$ cat src/rtl/rv32i_core.sv
// Single-cycle RV32I integer core with an 8-bit byte-addressed PC.
// Instruction and data memories are external; all outputs except pc are combinational.

module rv32i_regfile (
    input  logic        clk,
    input  logic        rst,
    input  logic        we,
    input  logic [4:0]  waddr,
    input  logic [31:0] wdata,
    input  logic [4:0]  raddr_a,
    input  logic [4:0]  raddr_b,
    output logic [31:0] rdata_a,
    output logic [31:0] rdata_b
);
    logic [31:0] registers [0:31];

    always_ff @(posedge clk or negedge rst) begin
        if (!rst) begin
            for (int i = 0; i < 32; i++) begin
                registers[i] <= '0;
            end
        end else if (we && (waddr != 5'd0)) begin
            registers[waddr] <= wdata;
        end
    end

    assign rdata_a = (raddr_a == 5'd0) ? 32'd0 : registers[raddr_a];
    assign rdata_b = (raddr_b == 5'd0) ? 32'd0 : registers[raddr_b];
endmodule

module rv32i_core (
    input  logic        clk,
    input  logic        rst,
    input  logic [31:0] instruction,
    input  logic [31:0] mem_data,
    output logic [7:0]  pc,
    output logic [31:0] mem_addr,
    output logic        mem_write_enable,
    output logic [31:0] mem_write_data
);
    localparam logic [6:0] OP_LUI    = 7'b0110111;
    localparam logic [6:0] OP_AUIPC  = 7'b0010111;
    localparam logic [6:0] OP_JAL    = 7'b1101111;
    localparam logic [6:0] OP_JALR   = 7'b1100111;
    localparam logic [6:0] OP_BRANCH = 7'b1100011;
    localparam logic [6:0] OP_LOAD   = 7'b0000011;
    localparam logic [6:0] OP_STORE  = 7'b0100011;
    localparam logic [6:0] OP_IMM    = 7'b0010011;
    localparam logic [6:0] OP_REG    = 7'b0110011;

    logic [6:0]  opcode;
    logic [4:0]  rd, rs1, rs2;
    logic [2:0]  funct3;
    logic        alt;
    logic [31:0] imm_i, imm_s, imm_u;
    logic [7:0]  imm_b8, imm_j8;
    logic [31:0] rs1_val, rs2_val;
    logic [31:0] pc_ext, pc_link;
    logic [31:0] addr_i, addr_s, alu_res;
    logic [7:0]  next_pc;
    logic        rd_we, store_en;
    logic [31:0] rd_data;

    assign opcode = instruction[6:0];
    assign rd     = instruction[11:7];
    assign funct3 = instruction[14:12];
    assign rs1    = instruction[19:15];
    assign rs2    = instruction[24:20];
    assign alt    = instruction[30];

    assign imm_i  = {{20{instruction[31]}}, instruction[31:20]};
    assign imm_s  = {{20{instruction[31]}}, instruction[31:25], instruction[11:7]};
    assign imm_u  = {instruction[31:12], 12'd0};
    // Branch/jump targets wrap modulo 256, so only the low offset byte matters.
    assign imm_b8 = {instruction[27:25], instruction[11:8], 1'b0};
    assign imm_j8 = {instruction[27:21], 1'b0};

    function automatic logic [31:0] alu(input logic [31:0] a, input logic [31:0] b,
                                        input logic [2:0] f3, input logic sub,
                                        input logic arith);
        logic signed [31:0] sa, sb, sra_r;
        sa    = a;
        sb    = b;
        sra_r = sa >>> b[4:0];
        case (f3)
            3'd0:    alu = sub ? (a - b) : (a + b);
            3'd1:    alu = a << b[4:0];
            3'd2:    alu = (sa < sb) ? 32'd1 : 32'd0;
            3'd3:    alu = (a < b) ? 32'd1 : 32'd0;
            3'd4:    alu = a ^ b;
            3'd5:    alu = arith ? sra_r : (a >> b[4:0]);
            3'd6:    alu = a | b;
            default: alu = a & b;
        endcase
    endfunction

    function automatic logic branch_taken(input logic [31:0] a, input logic [31:0] b,
                                          input logic [2:0] f3);
        logic signed [31:0] sa, sb;
        sa = a;
        sb = b;
        case (f3)
            3'd0:    branch_taken = (a == b);
            3'd1:    branch_taken = (a != b);
            3'd4:    branch_taken = (sa < sb);
            3'd5:    branch_taken = (sa >= sb);
            3'd6:    branch_taken = (a < b);
            3'd7:    branch_taken = (a >= b);
            default: branch_taken = 1'b0;
        endcase
    endfunction

    function automatic logic [31:0] load_ext(input logic [31:0] word, input logic [1:0] off,
                                             input logic [2:0] f3);
        logic [31:0] s;
        s = word >> {off, 3'b000};
        case (f3)
            3'd0:    load_ext = {{24{s[7]}}, s[7:0]};
            3'd1:    load_ext = {{16{s[15]}}, s[15:0]};
            3'd4:    load_ext = {24'd0, s[7:0]};
            3'd5:    load_ext = {16'd0, s[15:0]};
            default: load_ext = word;
        endcase
    endfunction

    // Sub-word stores merge into the word currently read back from memory.
    function automatic logic [31:0] store_merge(input logic [31:0] word, input logic [31:0] src,
                                                input logic [1:0] off, input logic [2:0] f3);
        logic [31:0] mask;
        case (f3)
            3'd0:    mask = 32'h0000_00FF;
            3'd1:    mask = 32'h0000_FFFF;
            default: mask = 32'hFFFF_FFFF;
        endcase
        if (f3 == 3'd2) begin
            store_merge = src;
        end else begin
            store_merge = (word & ~(mask << {off, 3'b000})) | ((src & mask) << {off, 3'b000});
        end
    endfunction

    rv32i_regfile register_file_inst (
        .clk     (clk),
        .rst     (rst),
        .we      (rd_we),
        .waddr   (rd),
        .wdata   (rd_data),
        .raddr_a (rs1),
        .raddr_b (rs2),
        .rdata_a (rs1_val),
        .rdata_b (rs2_val)
    );

    assign pc_ext  = {24'd0, pc};
    assign pc_link = pc_ext + 32'd4;
    assign addr_i  = rs1_val + imm_i;
    assign addr_s  = rs1_val + imm_s;
    assign alu_res = alu(rs1_val, (opcode == OP_REG) ? rs2_val : imm_i, funct3,
                         (opcode == OP_REG) && alt, alt);

    always_comb begin
        next_pc        = pc + 8'd4;
        rd_we          = 1'b0;
        rd_data        = '0;
        store_en       = 1'b0;
        mem_addr       = alu_res;
        mem_write_data = rs2_val;
        case (opcode)
            OP_LUI: begin
                rd_we   = 1'b1;
                rd_data = imm_u;
            end
            OP_AUIPC: begin
                rd_we   = 1'b1;
                rd_data = pc_ext + imm_u;
            end
            OP_JAL: begin
                rd_we   = 1'b1;
                rd_data = pc_link;
                next_pc = pc + imm_j8;
            end
            OP_JALR: begin
                if (funct3 == 3'd0) begin
                    rd_we   = 1'b1;
                    rd_data = pc_link;
                    next_pc = {addr_i[7:1], 1'b0};
                end
            end
            OP_BRANCH: begin
                if (branch_taken(rs1_val, rs2_val, funct3)) begin
                    next_pc = pc + imm_b8;
                end
            end
            OP_LOAD: begin
                mem_addr = addr_i;
                if (funct3 inside {3'd0, 3'd1, 3'd2, 3'd4, 3'd5}) begin
                    rd_we   = 1'b1;
                    rd_data = load_ext(mem_data, addr_i[1:0], funct3);
                end
            end
            OP_STORE: begin
                mem_addr = addr_s;
                if (funct3 inside {3'd0, 3'd1, 3'd2}) begin
                    store_en       = 1'b1;
                    mem_write_data = store_merge(mem_data, rs2_val, addr_s[1:0], funct3);
                end
            end
            OP_IMM, OP_REG: begin
                rd_we   = 1'b1;
                rd_data = alu_res;
            end
            default: begin
            end
        endcase
    end

    assign mem_write_enable = store_en & rst;

    always_ff @(posedge clk or negedge rst) begin
        if (!rst) begin
            pc <= '0;
        end else begin
            pc <= next_pc;
        end
    end
endmodule

$ cat config.mk
export PLATFORM = asap7
export DESIGN_NAME = rv32i_core
export DESIGN_NICKNAME = d
export VERILOG_FILES = /design/src/rtl/rv32i_core.sv
export SDC_FILE = /design/constraint.sdc
export NUM_CORES = 2
export LEC_CHECK = 0
export BUFFER_PORTS_ARGS = -buffer_cell BUFx4_ASAP7_75t_R
export CORE_AREA = 2.5 2.5 52.3 52.5
export CORNER = WC
export DETAILED_ROUTE_END_ITERATION = 12
export DIE_AREA = 0 0 54.8 55
export HOLD_SLACK_MARGIN = 10.0
export PLACE_DENSITY = 0.69
export SYNTH_ARGS = -nofsm -noshare
export SYNTH_HDL_FRONTEND = slang
export SYNTH_SLANG_ARGS = --single-unit
$ cat constraint.sdc
# times in ps, capacitances in fF
create_clock -name clk -period 2060 [get_ports clk]
set_input_delay 206 -clock clk [delete_from_list [all_inputs] [get_ports clk]]
set_output_delay 206 -clock clk [all_outputs]
set_load 1 [all_outputs]
==> out/metrics.cfg <==
[synth]
ys.flop_type = DFFASRHQNx1
synth-async-reset-ratio = 1.000
ys_seq_area_frac = 0.3018
syn-mean-instance-area_um2 = 0.1252
synth_cell_types = 47
yosys_warnings = 1
ys_ff_latch = 999
synth_cells = 10024
syn_area_um2 = 1255

[sta]
tightestPinTransition_ps = 376.9
relSlewSlack = -0.1778
hold_viol = 0
slew_viol_final = 59
max_freq_mhz = 558.7
rsz0062_at_grt = no
post-route-period-util = 0.8688
period_needed_ps = 1790
final.setup.tns_ps = 0
setup_viol = 0
fin_ws_ps = 270.3
fin_skew_ps = 21.56
hold_ws_ps = 50.56

[worst_setup_path]
endpoint_kind = output pin
start_kind = input port
critPathArrivalTime_ps = 1584
worstPathRequired_ps = 1854
crit_type = in2out
cp_max_fo = 75

[placed_design]
pre_cts_slack_ps = 335.1
dp_hpwl_mm = 33.37
place_area_um2 = 1279
gp_congestion = 0.7399
port_buffers = 137

[die]
initial_core_util = 0.5078
die_w_um = 54.80
core_area_um2 = 2471
ios = 139
dieHeight_um = 55
die_area_um2 = 3014
rows = 184

[detailed_routing]
wl_per_cell_um = 4.463
via_count = 111845
viasPerCell = 10.14
drt-total-wl_mm = 49.21
drc_errors = 0
drt_iter0_drc = 3680
detail-route-antenna-nets = 0
dr.pass1.iters = 6

[pwr]
ir_drop_uv = 920.1
p_leak_nw = 14450
p_per_area_nw_per_um2 = 1088

[global_routing]
grt_use_total = 0.1860
grt_max_degree = 96
first_global_vias = 91981
grt_pass1_wl_mm = 66.15
grt_overflow = 0

[layout]
postLayoutCellArea_um2 = 1312
final_cell_mix = 1,538 x NAND2x1, 1,163 x OA21x2, 999 x DFFASRHQNx1, 999 x TIEHIx1, 824 x AO21x1
diodes = 0
final_util = 0.5310
fin_nets = 10594
fillers = 12815
layout_commonest_cell = NAND2x1
drive_above_1_share = 0.3444
syn_to_final_growth_pct = 4.567

[clocking]
cts_resized = 0
ctsLongestPathBuffers = 3
insertion_delay_ps = 151
ctsHoldBuffers = 0
cts_root_buffer = BUFx16f
cts_tree = built
clkSlewWorstSetupHoldPaths_ps = 23
cts.htree.levels = 2
cts_setup_buffers = 0
cts_buffers = 59
cts.sinks = 999

[outcome]
status = complete, but fails checks
violations = slew limit

[hold_path]
hp-class = in2async

[flow_run]
maxCapViolations = 0

## where the power goes
group | internal [W] | total [W] | switching [W]
logic | 0.000235 | 0.000520 | 0.000274
registers | 0.000430 | 0.000469 | 0.0000362
clock network | 0.000263 | 0.000438 | 0.000175
total | 0.000928 | 0.00143 | 0.000484
## synthesized netlist by cell type (all sizes together) (94+ instances only)
| library cell | n | share of area |
|---|---|---|
| NAND2 | 1538 | 0.11 |
| OA21 | 1163 | 0.095 |
| DFFASRHQN | 999 | 0.30 |
| BUF | 973 | 0.058 |
| AO21 | 830 | 0.058 |
| OA211 | 676 | 0.063 |
| INV | 603 | 0.021 |
| AND2 | 598 | 0.042 |
| AND3 | 406 | 0.028 |
| OR3 | 360 | 0.025 |
| OR2 | 206 | 0.014 |
| AO221 | 200 | 0.023 |
| OAI21 | 187 | 0.017 |
| XNOR2 | 154 | 0.020 |
| NOR2 | 143 | 0.010 |
| AOI21 | 99 | 0.0092 |
| AOI211 | 95 | 0.013 |
| OR4 | 94 | 0.0076 |
## final timing paths
kind | start | end | slack [ps] | cells after the start
worst max-delay path | instruction[15] | mem_addr[31] | 270 | 23
worst min-delay path | rst | register_file_inst.registers[478] | 51 | 1
worst max register to register | register_file_inst.registers[256] | register_file_inst.registers[729] | 693 | 18
worst min register to register | register_file_inst.registers[445] | register_file_inst.registers[445] | 85 | 1
max in group asynchronous | rst | register_file_inst.registers[824] | 1472 | 4
min in group clk | register_file_inst.registers[445] | register_file_inst.registers[445] | 85 | 1
## per-stage QoR
step	power [W]	instances
after floorplan	0.0008821	11022
after global placement	0.0009756	10915
after detailed placement	0.0009796	10915
after CTS	0.001407	11025
after global routing	0.001448	11026
final	0.001427	11026
## sequential cells by signal (all words and copies together), names as in the netlist
register                      flops
pc                                7
register_file_inst.registers    992
## logic make-up after synthesis
logic type | synth area share
AOI/OAI and AO/OA | 0.3414
and+or+nand+nor | 0.2446
buffers and inverters | 0.07902
DFF | 0.3018
xor gates and xnor gates | 0.02262
adders and majority gates | 0.01053
other | 0.00006972
## worst max-delay path: stages
cell,delay [ps]
BUFx12,48
INVx6,130
BUFx5,103
AO21x1,69
OA221x2,33
AO221x1,41
OA21x2,53
INVx1,46
FAx1,53
INVx1,50
FAx1,81
INVx1,46
MAJx2,56
MAJx2,49
NAND2x1,20
AND3x1,39
OR2x2,40
OA21x2,41
OA221x2,39
OA21x2,35
XNOR2x2,55
OA22x2,41
BUFx4,43
## layer usage
layer  share of wire  routed length [um]  vias up  global-route usage
M7            0.0035                 170        -            0.005455
M6            0.0043                 213       33            0.003451
M5             0.074                3655      159             0.08242
M4              0.21               10460     2004              0.1085
M3              0.44               21860    13526              0.3518
M2              0.26               12860    60788              0.3706
M1                 -                   -    35335                   -
## layout make-up
type                            count  area [um^2]  share of cell area
Clock buffer                       92        30.52             0.02326
Clock inverter                     18        2.318            0.001767
Inverter                          603        26.87             0.02048
Multi-Input combinational cell   7447        777.0              0.5922
Sequential cell                   999        378.7              0.2886
Tap cell                          461        13.44             0.01025
Tie cell                         1000        43.74             0.03334
Timing Repair Buffer              406        39.45             0.03007
Note: power is estimated with default switching activity, not from simulation.
